==> src/rtl/code_tx.sv <==
// Serial code transmitter: shifts a captured code field out MSB-first on a/a_valid.
// Optional macro CODE_TX_REPEAT_EN adds the rpt port and inter-copy GAP state.
module code_tx #(
  parameter int CODE_W = 8,
  parameter int LEN_W  = 4
) (
  input  logic              clk,
  input  logic              reset_n,
  input  logic              start,
  input  logic [CODE_W-1:0] code,
  input  logic [LEN_W-1:0]  len,
  input  logic              abort,
`ifdef CODE_TX_REPEAT_EN
  input  logic [3:0]        rpt,
`endif
  output logic              a,
  output logic              a_valid,
  output logic              busy,
  output logic              done
);

  typedef enum logic [1:0] {
    S_IDLE = 2'd0,
    S_SEND = 2'd1,
    S_DONE = 2'd2
`ifdef CODE_TX_REPEAT_EN
    ,
    S_GAP  = 2'd3
`endif
  } state_t;

  localparam logic [LEN_W-1:0] L_CODE_W = LEN_W'(CODE_W);
  localparam logic [LEN_W-1:0] L_ONE    = LEN_W'(1);

  state_t              r_state, w_state_next;
  logic [CODE_W-1:0]   r_code, w_code_next;
  logic [LEN_W-1:0]    r_cnt, w_cnt_next;
  logic                r_a, w_a_next;
  logic                r_a_valid, w_a_valid_next;
  logic                r_busy, w_busy_next;
  logic                r_done, w_done_next;
`ifdef CODE_TX_REPEAT_EN
  logic [LEN_W-1:0]    r_len, w_len_next;
  logic [3:0]          r_rpt, w_rpt_next;
`endif

  logic [LEN_W-1:0]    w_len_clamped;
  logic [CODE_W-1:0]   w_shifted;
  logic                w_bit;

  assign w_len_clamped = (len > L_CODE_W) ? L_CODE_W : len;
  assign w_shifted     = r_code >> r_cnt;
  assign w_bit         = w_shifted[0];

  // Outputs are registered from the current state, so they trail the state by one cycle.
  always_comb begin
    w_state_next   = r_state;
    w_code_next    = r_code;
    w_cnt_next     = r_cnt;
    w_a_next       = 1'b0;
    w_a_valid_next = 1'b0;
    w_busy_next    = 1'b0;
    w_done_next    = 1'b0;
`ifdef CODE_TX_REPEAT_EN
    w_len_next     = r_len;
    w_rpt_next     = r_rpt;
`endif
    case (r_state)
      S_IDLE: begin
        if (start) begin
          w_code_next = code;
`ifdef CODE_TX_REPEAT_EN
          w_len_next  = w_len_clamped;
          w_rpt_next  = rpt;
`endif
          if (w_len_clamped == '0) begin
            w_state_next = S_DONE;
          end else begin
            w_state_next = S_SEND;
            w_cnt_next   = w_len_clamped - L_ONE;
          end
        end
      end
      S_SEND: begin
        if (abort) begin
          w_state_next = S_IDLE;
          w_cnt_next   = '0;
        end else begin
          w_a_next       = w_bit;
          w_a_valid_next = 1'b1;
          w_busy_next    = 1'b1;
          if (r_cnt == '0) begin
`ifdef CODE_TX_REPEAT_EN
            if (r_rpt != 4'd0) begin
              w_state_next = S_GAP;
              w_rpt_next   = r_rpt - 4'd1;
              w_cnt_next   = r_len - L_ONE;
            end else begin
              w_state_next = S_DONE;
            end
`else
            w_state_next = S_DONE;
`endif
          end else begin
            w_cnt_next = r_cnt - L_ONE;
          end
        end
      end
`ifdef CODE_TX_REPEAT_EN
      S_GAP: begin
        if (abort) begin
          w_state_next = S_IDLE;
          w_cnt_next   = '0;
        end else begin
          w_busy_next  = 1'b1;
          w_state_next = S_SEND;
        end
      end
`endif
      S_DONE: begin
        w_done_next  = 1'b1;
        w_state_next = S_IDLE;
      end
      default: begin
        w_state_next = S_IDLE;
      end
    endcase
  end

  always_ff @(posedge clk or negedge reset_n) begin
    if (!reset_n) begin
      r_state   <= S_IDLE;
      r_code    <= '0;
      r_cnt     <= '0;
      r_a       <= 1'b0;
      r_a_valid <= 1'b0;
      r_busy    <= 1'b0;
      r_done    <= 1'b0;
`ifdef CODE_TX_REPEAT_EN
      r_len     <= '0;
      r_rpt     <= '0;
`endif
    end else begin
      r_state   <= w_state_next;
      r_code    <= w_code_next;
      r_cnt     <= w_cnt_next;
      r_a       <= w_a_next;
      r_a_valid <= w_a_valid_next;
      r_busy    <= w_busy_next;
      r_done    <= w_done_next;
`ifdef CODE_TX_REPEAT_EN
      r_len     <= w_len_next;
      r_rpt     <= w_rpt_next;
`endif
    end
  end

  assign a       = r_a;
  assign a_valid = r_a_valid;
  assign busy    = r_busy;
  assign done    = r_done;

endmodule

==> config.mk <==
export PLATFORM = ihp-sg13g2
export DESIGN_NAME = code_tx
export DESIGN_NICKNAME = d
export VERILOG_FILES = /design/src/rtl/code_tx.sv
export SDC_FILE = /design/constraint.sdc
export NUM_CORES = 1
export LEC_CHECK = 0
export BUFFER_PORTS_ARGS = -buffer_cell sg13g2_buf_4
export CORE_AREA = 20 20 83 86
export CTS_CLUSTER_DIAMETER = 100
export DETAILED_ROUTE_END_ITERATION = 16
export DIE_AREA = 0 0 103 106
export GPL_TIMING_DRIVEN = 0
export SLEW_MARGIN = 20
export SYNTH_ARGS = -nofsm -noshare
export SYNTH_HDL_FRONTEND = slang
export SYNTH_SLANG_ARGS = --single-unit
==> constraint.sdc <==
create_clock -name clk -period 1.05 [get_ports clk]
set_input_delay 0.1575 -clock clk [delete_from_list [all_inputs] [get_ports clk]]
set_output_delay 0.1575 -clock clk [all_outputs]
set_load 0.02 [all_outputs]
==> results of run 1 <==
[timing repair]
action                                  in CTS  in global routing
pin swaps                                    2                  6
gates resized for setup                      2                  7
setup buffers                                3                  5
endpoints found under the setup margin       4                 12
cloned                                       0                  0
[cell usage after synthesis (all sizes together)]
library cell  count  area, sq um
nand3b            2         25.4
or2               1         10.9
a22oi             4         43.4
inv               2         10.9
a21o              3         38.1
nand2b            3         27.2
nand2             1         7.26
xnor2             1         14.5
nor4              2         21.8
nor3              2         18.1
and2              3         27.2
o21ai             5         45.4
nor2b             6         54.4
mux4              2         76.2
or3               1         12.7
a21oi             4         36.3
or4               3         45.4
mux2              8          145
a221oi            1         14.5
dfrbpq           17          833
buf               3         38.1
nor2              3         21.8
[power groups by stage]
stage / clock network (mW) / registers, mW / logic (mW)
5_1_grt: 0.300 / 1.38 / 0.883
2_1_floorplan: 0 / 1.33 / 0.522
4_1_cts: 0.267 / 1.35 / 0.741
3_5_place_dp: 0 / 1.36 / 0.698
3_3_place_gp: 0 / 1.35 / 0.682
6_report: 0.266 / 1.36 / 0.821
[worst paths after layout]
kind                                         from                   end  cells after the start
min reg2reg                r_state[0]$_DFFE_PN0P_        done$_DFF_PN0_                      1
min                                         abort           a$_DFF_PN0_                      2
max reg2reg                  r_cnt[0]$_DFFE_PN0P_  r_cnt[1]$_DFFE_PN0P_                      6
max in group asynchronous                 reset_n           a$_DFF_PN0_                      3
max                          r_cnt[0]$_DFFE_PN0P_  r_cnt[1]$_DFFE_PN0P_                      6
min in group asynchronous                 reset_n  r_cnt[1]$_DFFE_PN0P_                      2
[worst register-to-register path: stages, from the launching register on]
cell and delay [ns]:
dfrbpq_2 0.21, buf_16 0.08, or4_1 0.22, o21ai_1 0.10, buf_2 0.12, a21o_1 0.11, a21o_1 0.10
[per-layer routing]
| layer | up-vias | part of all wire [%] |
|---|---|---|
| Metal1 | 375 | - |
| Metal2 | 312 | 60 |
| Metal3 | 14 | 38 |
| Metal4 | 0 | 2.0 |
| Metal5 | - | 0 |
[area by class of cell]
cell class	count	area, sq um	share of cell area, %
sequential	17	835	41.0
buffer	2	21.8	1.07
inverter	2	10.9	0.535
timing repair buffer	31	410	20.2
multi-input combinational	55	695	34.2
clock inverter	3	16.3	0.803
clock buffer	5	45.4	2.23
[cell usage in the layout (no fill, tap or decap), types with 4 or more instances in the layout]
cell | Yosys | routed
buf_4 | 0 | 21
dfrbpq_1 | 17 | 16
buf_1 | 2 | 10
nor2b_1 | 6 | 6
a22oi_1 | 4 | 4
buf_2 | 0 | 6
o21ai_1 | 5 | 5
mux2_1 | 8 | 8
inv_1 | 2 | 5
[through the flow]
stage / hold WS (ns) / power (mW) / area, sq um / TNS, ns
finish: 0.130 / 2.44 / 2030 / 0
global placement: 0.267 / 2.04 / 1840 / -0.164
floorplan: 0.218 / 1.86 / 1570 / 0
global route: 0.103 / 2.56 / 2030 / -0.0933
CTS: 0.124 / 2.35 / 1970 / 0
detailed placement: 0.271 / 2.06 / 1870 / -0.578
[state kept, by name, summed over array words and instances, names as in the netlist]
signal and flops:
a 1, r_code 8, busy 1, done 1
r_cnt 4, r_state 2
[kinds of logic (layout without fill, tap and decap cells)]
logic type	count (synthesis)	in the layout
XOR/XNOR	1	1
buffers and inverters	5	43
AO/OA/AOI/OAI	17	17
AND/OR/NAND/NOR	27	27
multiplexers	10	10
flip-flops	17	17
==> flow_metrics.py, run 1 <==
metrics = {
    "logic_synthesis": {
        "synth_area_per_cell_sq_um": 20.4,
        "synth.distinct_cells": 24,
        "ys_seq_area_share_pct": 53.1,
        "synth_comb_area_leader": "simple AND/OR/NAND/NOR gates",
        "synth_area_sq_um": 1570,
        "synth-seq-cells": 17,
        "synth_compound_area_share_pct": 11.3,
        "synth-simple-area-share_pct": 17.4,
        "synth_nets": 93,
        "synth_xor_area_share_pct": 0.926,
        "synthMuxAreaShare_pct": 14.1,
        "yosysWarnings": 1,
        "syn_inst": 77,
    },
    "power_and_ir_drop": {
        "p_comb_share_pct": 33.6,
        "pwr-share-seq_pct": 55.5,
        "powerDensity_nw_per_um2": 1200,
        "p_sw_mw": 0.600,
        "clkPwrFrac_pct": 10.9,
        "irDropWorstVdd_mv": 7.93,
        "switching_share_pct": 24.5,
        "intPower_mw": 1.84,
        "leakage_nw": 120,
    },
    "sta": {
        "slew_headroom_pct": 91.2,
        "hold_viol_final": 0,
        "worst_clock_skew_ns": 0.0196,
        "setup_slack_ns": 0.0185,
        "slew_viol_final": 0,
        "worst_pin_slew_ns": 0.221,
        "finalCritPeriodShare_pct": 98.2,
        "rsz0062_at_grt": "yes",
        "drv_fanout": 0,
        "fmax_mhz": 969,
        "min_period_ns": 1.03,
        "setup_viol": 0,
    },
    "clocking": {
        "cts_tree": "done",
        "numCtsBuffers": 5,
        "root_buffer": "buf_2",
        "h-tree-depth": 2,
        "hold_buffers": 0,
        "cts.reportedPaths.clkPinSlew_ns": 0.08,
        "cts.sinks": 17,
        "cts.path.max_buffers": 2,
        "insertion_delay_ns": 0.20,
    },
    "final_layout": {
        "n_antenna_cell": 0,
        "areaGrowthSynthToFinish_pct": 29.7,
        "drive_gt1_share_pct": 28.7,
        "nNetsFinal": 130,
        "fill_cells": 226,
        "post-route-util_pct": 53.9,
        "final_cells": 115,
    },
    "setup_path": {
        "crit_top_cell": "a21o_1",
        "cp_slowest_cell": "or4_1",
        "crit_path_start_kind": "flop",
        "crit_family": "compound AO/OA/AOI/OAI gates",
        "critPathKind": "flop to flop",
        "crit_fanout": 5,
        "crit_chain": "buf_16 -> or4_1 -> o21ai_1 -> buf_2 -> a21o_1 -> a21o_1",
        "crit_buf_inv": 2,
        "crit_path_end_kind": "flop",
        "slowest_delay_ns": 0.22,
        "worstPathRequired_ns": 1.15,
        "ff2ff_setup_slack_ns": 0.02,
        "cp_data_arrival_time_ns": 1.13,
    },
    "routing": {
        "wl_um": 3010,
        "first_pass_iters": 4,
        "wl_metal2_um": 1790,
        "metal3_length_um": 1160,
        "wl_metal4_um": 61,
        "detail-route-antenna-nets": 0,
        "drt-initial-drc-count": 80,
        "vias": 701,
        "viasPerCell": 6.10,
        "routedWlPerCell_um": 26.2,
        "route.detailed.drc": 0,
    },
    "placed_design": {
        "port_buffers": 19,
        "place_inst": 100,
        "pre_cts_ws_ns": -0.171,
        "gp_congestion": 0.481,
        "hpwl_um": 2160,
    },
    "run_status": {
        "status": "completed",
    },
    "grt": {
        "grt.metal4_usage_pct": 0,
        "grt_pass1_wl_um": 4630,
        "grt.busiest_layer": "Metal2",
        "overflow": 0,
        "grt_max_degree": 9,
        "track_usage_pct": 4.07,
        "antenna_found_initial": 0,
        "grt_pass1_vias": 750,
        "grtUsagemetal2_pct": 11.7,
        "use_metal3_pct": 5.53,
    },
    "die": {
        "die_w_um": 103,
        "rows": 16,
        "coreArea_sq_um": 3770,
        "die_area_sq_um": 10900,
        "io_pins": 20,
        "initial_core_util_pct": 41.5,
        "n_tap_cell": 0,
        "die_h_um": 106,
    },
    "worst_hold_path": {
        "hp-class": "primary input to flop",
    },
    "flow_run": {
        "cap_violations": 0,
    },
}
Note: power is estimated with default switching activity, not from simulation.
==> run 2: changes to the inputs <==
- CORE_AREA: 20 20 83 86 -> default
- CORE_UTILIZATION: default -> 37
- DIE_AREA: 0 0 103 106 -> default
==> run 2 against run 1 <==
The run now ends with negative setup slack unresolved. Critical path type unchanged. Global-route usage is 0.28 points higher. Routed wire length shrank 7.7%. Sequential share of layout area grew 0.75 points. Cell count decreased by 1.7%. Highest routed layer unchanged. Non-clock buffer count decreased by 2. Sequential cell count stayed put. Total power down 1.8%.
==> flow_metrics.py, run 2 (synthesis results as in run 1) <==
metrics = {
    "run_status": {
        "status": "complete, but fails checks",
        "violations": "negative setup slack",
    },
    "die": {
        "coreArea_sq_um": 3920,
        "initial_core_util_pct": 40.0,
        "rows": 16,
        "io_pins": 20,
        "n_tap_cell": 0,
        "die_h_um": 100,
        "die_area_sq_um": 10000,
        "die_w_um": 100,
    },
    "sta": {
        "rsz0062_at_grt": "yes",
        "finalCritPeriodShare_pct": 101,
        "setup_viol": 2,
        "slew_viol_final": 0,
        "worst_pin_slew_ns": 0.224,
        "setup_slack_ns": -0.0115,
        "min_period_ns": 1.06,
        "fmax_mhz": 942,
        "hold_viol_final": 0,
        "slew_headroom_pct": 91.1,
        "drv_fanout": 0,
        "worst_clock_skew_ns": 0.00529,
    },
    "final_layout": {
        "mostFrequentLayoutCells": "19 x buf_4, 16 x dfrbpq_1, 9 x buf_1, 8 x mux2_1, 7 x buf_2",
        "top_regs": "r_code x8, r_cnt x4, r_state x2",
        "multi_input_area_sq_um": 686,
        "n_antenna_cell": 0,
        "final_common_cell": "buf_4",
        "seq_area_sq_um": 835,
        "top_register": "r_code",
        "drive_gt1_share_pct": 26.5,
        "fill_cells": 227,
        "areaGrowthSynthToFinish_pct": 27.4,
        "largest_reg_flops": 8,
        "nNetsFinal": 128,
        "post-route-util_pct": 51.0,
    },
    "power_and_ir_drop": {
        "intPower_mw": 1.83,
        "power_mw": 2.40,
        "leakage_nw": 132,
        "pwr-share-seq_pct": 56.7,
        "irDropWorstVdd_mv": 5.77,
        "clkPwrFrac_pct": 10.2,
        "powerDensity_nw_per_um2": 1200,
        "p_comb_share_pct": 33.1,
        "switching_share_pct": 23.8,
        "p_sw_mw": 0.571,
    },
    "setup_path": {
        "crit_path_start_kind": "flop",
        "ff2ff_setup_slack_ns": -0.01,
        "worstPathRequired_ns": 1.13,
        "crit_path_end_kind": "flop",
        "cp_data_arrival_time_ns": 1.14,
        "r2r_cells": 6,
        "crit_fanout": 7,
        "r2r_start": "r_cnt[0]$_DFFE_PN0P_",
        "critPathKind": "flop to flop",
        "r2r_end": "r_cnt[1]$_DFFE_PN0P_",
    },
    "clocking": {
        "cts.sinks": 17,
        "cts.reportedPaths.clkPinSlew_ns": 0.05,
        "cts.path.max_buffers": 2,
        "h-tree-depth": 2,
        "cts_tree": "done",
        "numCtsBuffers": 5,
        "hold_buffers": 0,
        "root_buffer": "buf_2",
        "insertion_delay_ns": 0.19,
    },
    "placed_design": {
        "gp_congestion": 0.454,
        "port_buffers": 19,
        "hpwl_um": 2120,
        "pre_cts_ws_ns": -0.170,
    },
    "routing": {
        "first_pass_iters": 4,
        "wl_um": 2780,
        "routedWlPerCell_um": 24.6,
        "wl_metal2_um": 1600,
        "metal3_length_um": 1140,
        "drt-initial-drc-count": 51,
        "detail-route-antenna-nets": 0,
        "vias": 681,
        "route.detailed.drc": 0,
        "wl_metal4_um": 43,
        "viasPerCell": 6.03,
    },
    "grt": {
        "antenna_found_initial": 0,
        "overflow": 0,
        "track_usage_pct": 4.35,
        "grt_pass1_wl_um": 4540,
        "grt_max_degree": 9,
        "grt_pass1_vias": 741,
    },
    "worst_hold_path": {
        "min_from": "abort",
        "hold_end": "a$_DFF_PN0_",
        "holdPathStages": 2,
        "hp-class": "primary input to flop",
    },
    "flow_run": {
        "cap_violations": 0,
    },
}
-- run 2: changes by cell type in the layout (fill, tap and decap cells not counted), sizes merged --
cell / before / now
buf: 38 / 36
-- run 2: what timing repair did --
action / CTS / global route
endpoints found under the setup margin: 4 / 12
setup buffers: 3 / 4
pin swaps: 2 / 4
gates resized for setup: 3 / 3
-- run 2: per-layer routing --
metal / GRT usage (%) / part of all wire [%]
Metal5: 0 / 0
Metal4: 0 / 1.5
Metal2: 12.1 / 57
Metal3: 6.03 / 41
-- run 2: through the flow --
step                      TNS [ns]  cell area (sq um)  cells  hold WS (ns)
final                      -0.0144               2000    113         0.131
after CTS                        0               1970    110         0.127
after global routing        -0.192               2000    113         0.120
after global placement      -0.100               1840     96         0.271
after floorplan                  0               1570     77         0.218
after detailed placement    -0.680               1870     99         0.284
-- run 2: cell type report --
class	instances	share of cell area, %
sequential	17	41.8
multi-input combinational	55	34.3
timing repair buffer	29	19.4
clock buffer	5	2.27
clock inverter	3	0.817
buffer	2	0.817
inverter	2	0.545
-- run 2: how the worst max path moves through the flow --
stage / from / end / slack [ns] / cells after the start
after floorplan: r_cnt[0]$_DFFE_PN0P_ / r_cnt[1]$_DFFE_PN0P_ / 0.07 / 5
after global placement: start / r_code[0]$_DFFE_PN0P_ / -0.01 / 5
after detailed placement: r_cnt[0]$_DFFE_PN0P_ / r_cnt[1]$_DFFE_PN0P_ / -0.17 / 6
after CTS: r_state[0]$_DFFE_PN0P_ / r_code[7]$_DFFE_PN0P_ / 0.004 / 4
after global routing: r_cnt[0]$_DFFE_PN0P_ / r_cnt[0]$_DFFE_PN0P_ / -0.07 / 6
final: r_cnt[0]$_DFFE_PN0P_ / r_cnt[1]$_DFFE_PN0P_ / -0.01 / 6
-- run 2: power by group through the flow --
stage / Sequential (mW) / Combinational [mW] / Clock [mW]
2_1_floorplan: 1.33 / 0.522 / 0
3_5_place_dp: 1.36 / 0.701 / 0
3_3_place_gp: 1.35 / 0.686 / 0
6_report: 1.36 / 0.795 / 0.245
5_1_grt: 1.38 / 0.865 / 0.273
4_1_cts: 1.35 / 0.767 / 0.250
-- run 2: critical path: stages, from the launching register on --
cell	delay, ns
dfrbpq_2	0.21
buf_16	0.08
or4_1	0.21
o21ai_1	0.14
buf_2	0.13
a22oi_1	0.08
a21o_1	0.11
==> run 3: changes to the inputs <==
- REMOVE_ABC_BUFFERS: default -> 1
==> run 3 against run 2 <==
The run now ends clean. Worst hold slack gained 0.0032 ns. Highest routed layer unchanged. Clock power is essentially flat. Non-clock buffer count fell by 1. Combinational power about the same. Sequential power hardly changed. Critical path depth unchanged. Via count is the same. Sequential share of layout area decreased by 0.17 points. Critical path type unchanged. Cell count down 0.88%. Clock skew decreased by 0.0012 ns. Design area increased by 0.64%.
==> flow_metrics.py, run 3 (synthesis results as in run 1) <==
metrics = {
    "run_status": {
        "status": "completed",
    },
    "clocking": {
        "cts_tree": "done",
        "numCtsBuffers": 5,
        "cts.reportedPaths.clkPinSlew_ns": 0.05,
        "insertion_delay_ns": 0.19,
        "cts.path.max_buffers": 2,
        "h-tree-depth": 2,
        "root_buffer": "buf_2",
        "cts.sinks": 17,
    },
    "final_layout": {
        "largest_reg_flops": 8,
        "post-route-util_pct": 51.3,
        "n_antenna_cell": 0,
        "multi_input_area_sq_um": 704,
        "final_area_sq_um": 2010,
        "top_regs": "r_code x8, r_cnt x4, r_state x2",
        "final_common_cell": "buf_4",
        "areaGrowthSynthToFinish_pct": 28.2,
        "drive_gt1_share_pct": 32.1,
        "seq_area_sq_um": 836,
        "mostFrequentLayoutCells": "20 x buf_4, 15 x dfrbpq_1, 8 x mux2_1, 7 x buf_1, 6 x buf_2",
        "top_register": "r_code",
        "fill_cells": 218,
        "nNetsFinal": 127,
        "final_cells": 112,
    },
    "sta": {
        "min_period_ns": 1.02,
        "worst_clock_skew_ns": 0.00412,
        "rsz0062_at_grt": "yes",
        "slew_headroom_pct": 91.5,
        "drv_fanout": 0,
        "finalCritPeriodShare_pct": 97.2,
        "slew_viol_final": 0,
        "setup_viol": 0,
        "worst_pin_slew_ns": 0.213,
        "hold_viol_final": 0,
        "fmax_mhz": 980,
        "timing.hold.ws_ns": 0.134,
    },
    "power_and_ir_drop": {
        "powerDensity_nw_per_um2": 1190,
        "irDropWorstVdd_mv": 5.76,
        "switching_share_pct": 23.9,
        "p_comb_share_pct": 33.3,
        "pwr-share-seq_pct": 56.5,
        "intPower_mw": 1.82,
        "clkPwrFrac_pct": 10.2,
        "p_sw_mw": 0.573,
        "leakage_nw": 133,
    },
    "worst_hold_path": {
        "min_from": "abort",
        "hold_end": "a$_DFF_PN0_",
        "hp-class": "primary input to flop",
        "holdPathStages": 2,
    },
    "setup_path": {
        "critPathKind": "flop to flop",
        "r2r_end": "r_cnt[1]$_DFFE_PN0P_",
        "crit_top_cell": "a21o_1",
        "crit_buf_inv": 2,
        "cp_data_arrival_time_ns": 1.09,
        "crit_path_end_kind": "flop",
        "crit_path_start_kind": "flop",
        "worstPathRequired_ns": 1.12,
        "r2r_start": "r_cnt[0]$_DFFE_PN0P_",
        "path_depth": 6,
        "crit_family": "compound AO/OA/AOI/OAI gates",
        "crit_fanout": 5,
        "ff2ff_setup_slack_ns": 0.03,
        "r2r_cells": 6,
        "crit_chain": "buf_8 -> or4_1 -> o21ai_1 -> buf_2 -> a21o_1 -> a21o_1",
        "cp_slowest_cell": "or4_1",
        "slowest_delay_ns": 0.21,
    },
    "routing": {
        "route.detailed.drc": 0,
        "drt-initial-drc-count": 61,
        "first_pass_iters": 3,
        "metal3_length_um": 1150,
        "routedWlPerCell_um": 24.8,
        "vias": 681,
        "detail-route-antenna-nets": 0,
        "wl_metal2_um": 1580,
        "wl_um": 2780,
        "wl_metal4_um": 43,
        "viasPerCell": 6.08,
    },
    "die": {
        "coreArea_sq_um": 3920,
        "rows": 16,
        "die_w_um": 100,
        "io_pins": 20,
        "die_h_um": 100,
        "n_tap_cell": 0,
        "initial_core_util_pct": 40.0,
        "die_area_sq_um": 10000,
    },
    "grt": {
        "antenna_found_initial": 0,
        "grt_pass1_wl_um": 4300,
        "grt_pass1_vias": 659,
        "overflow": 0,
        "track_usage_pct": 4.19,
        "grt_max_degree": 9,
    },
    "flow_run": {
        "cap_violations": 0,
    },
    "placed_design": {
        "gp_congestion": 0.485,
        "port_buffers": 19,
        "hpwl_um": 2060,
        "dpl-instance-area_sq_um": 1830,
        "place_inst": 96,
    },
}
-- run 3: cell count changes in the layout (fill, tap and decap cells not counted), sizes merged --
| cell | previous run | this run |
|---|---|---|
| buf | 36 | 35 |
-- run 3: worst register-to-register path, stage delays in order (launching register included) --
cell      delay [ns]
dfrbpq_2        0.20
buf_8           0.08
or4_1           0.21
o21ai_1         0.10
buf_2           0.12
a21o_1          0.11
a21o_1          0.10
-- run 3: layer usage --
metal / track usage, % / part of all wire, % / vias to the layer above
Metal5: 0 / 0 / -
Metal4: 0 / 1.5 / 0
Metal3: 6.07 / 41 / 10
Metal2: 11.3 / 57 / 303
Metal1: - / - / 368
-- run 3: worst max path at each step --
stage / startpoint / to / slack [ns]
2_1_floorplan: r_state[0]$_DFFE_PN0P_ / r_code[0]$_DFFE_PN0P_ / 0.06
3_3_place_gp: start / r_code[0]$_DFFE_PN0P_ / -0.13
3_5_place_dp: start / r_code[2]$_DFFE_PN0P_ / -0.15
4_1_cts: r_cnt[0]$_DFFE_PN0P_ / r_cnt[1]$_DFFE_PN0P_ / 0.003
5_1_grt: r_cnt[0]$_DFFE_PN0P_ / r_cnt[1]$_DFFE_PN0P_ / -0.03
6_report: r_cnt[0]$_DFFE_PN0P_ / r_cnt[1]$_DFFE_PN0P_ / 0.03
-- run 3: repair_timing --
action	4_1_cts	5_1_grt
setup buffers	2	6
endpoints found under the setup margin	12	12
endpoints found under the hold margin	0	0
pin swaps	3	7
hold buffers	0	0
gates resized for setup	5	4
-- run 3: area by class of cell --
type | count | share of cell area [%]
sequential | 17 | 41.6
multi-input combinational | 55 | 35.0
timing repair buffer | 30 | 19.8
clock buffer | 5 | 2.26
clock inverter | 3 | 0.812
inverter | 2 | 0.542
-- run 3: power groups by stage --
stage                     Combinational, mW  Clock (mW)  Sequential [mW]
after floorplan                       0.457           0             1.35
after global placement                0.615           0             1.38
after detailed placement              0.654           0             1.36
after CTS                             0.687       0.249             1.35
after global routing                  0.869       0.277             1.38
final                                 0.798       0.244             1.35
-- run 3: per-stage QoR --
step	power, mW	TNS [ns]	setup WS (ns)
after floorplan	1.81	0	0.0639
after global placement	1.99	-1.10	-0.134
after detailed placement	2.01	-1.50	-0.148
after CTS	2.29	0	0.00302
after global routing	2.52	-0.0312	-0.0290
final	2.40	0	0.0293
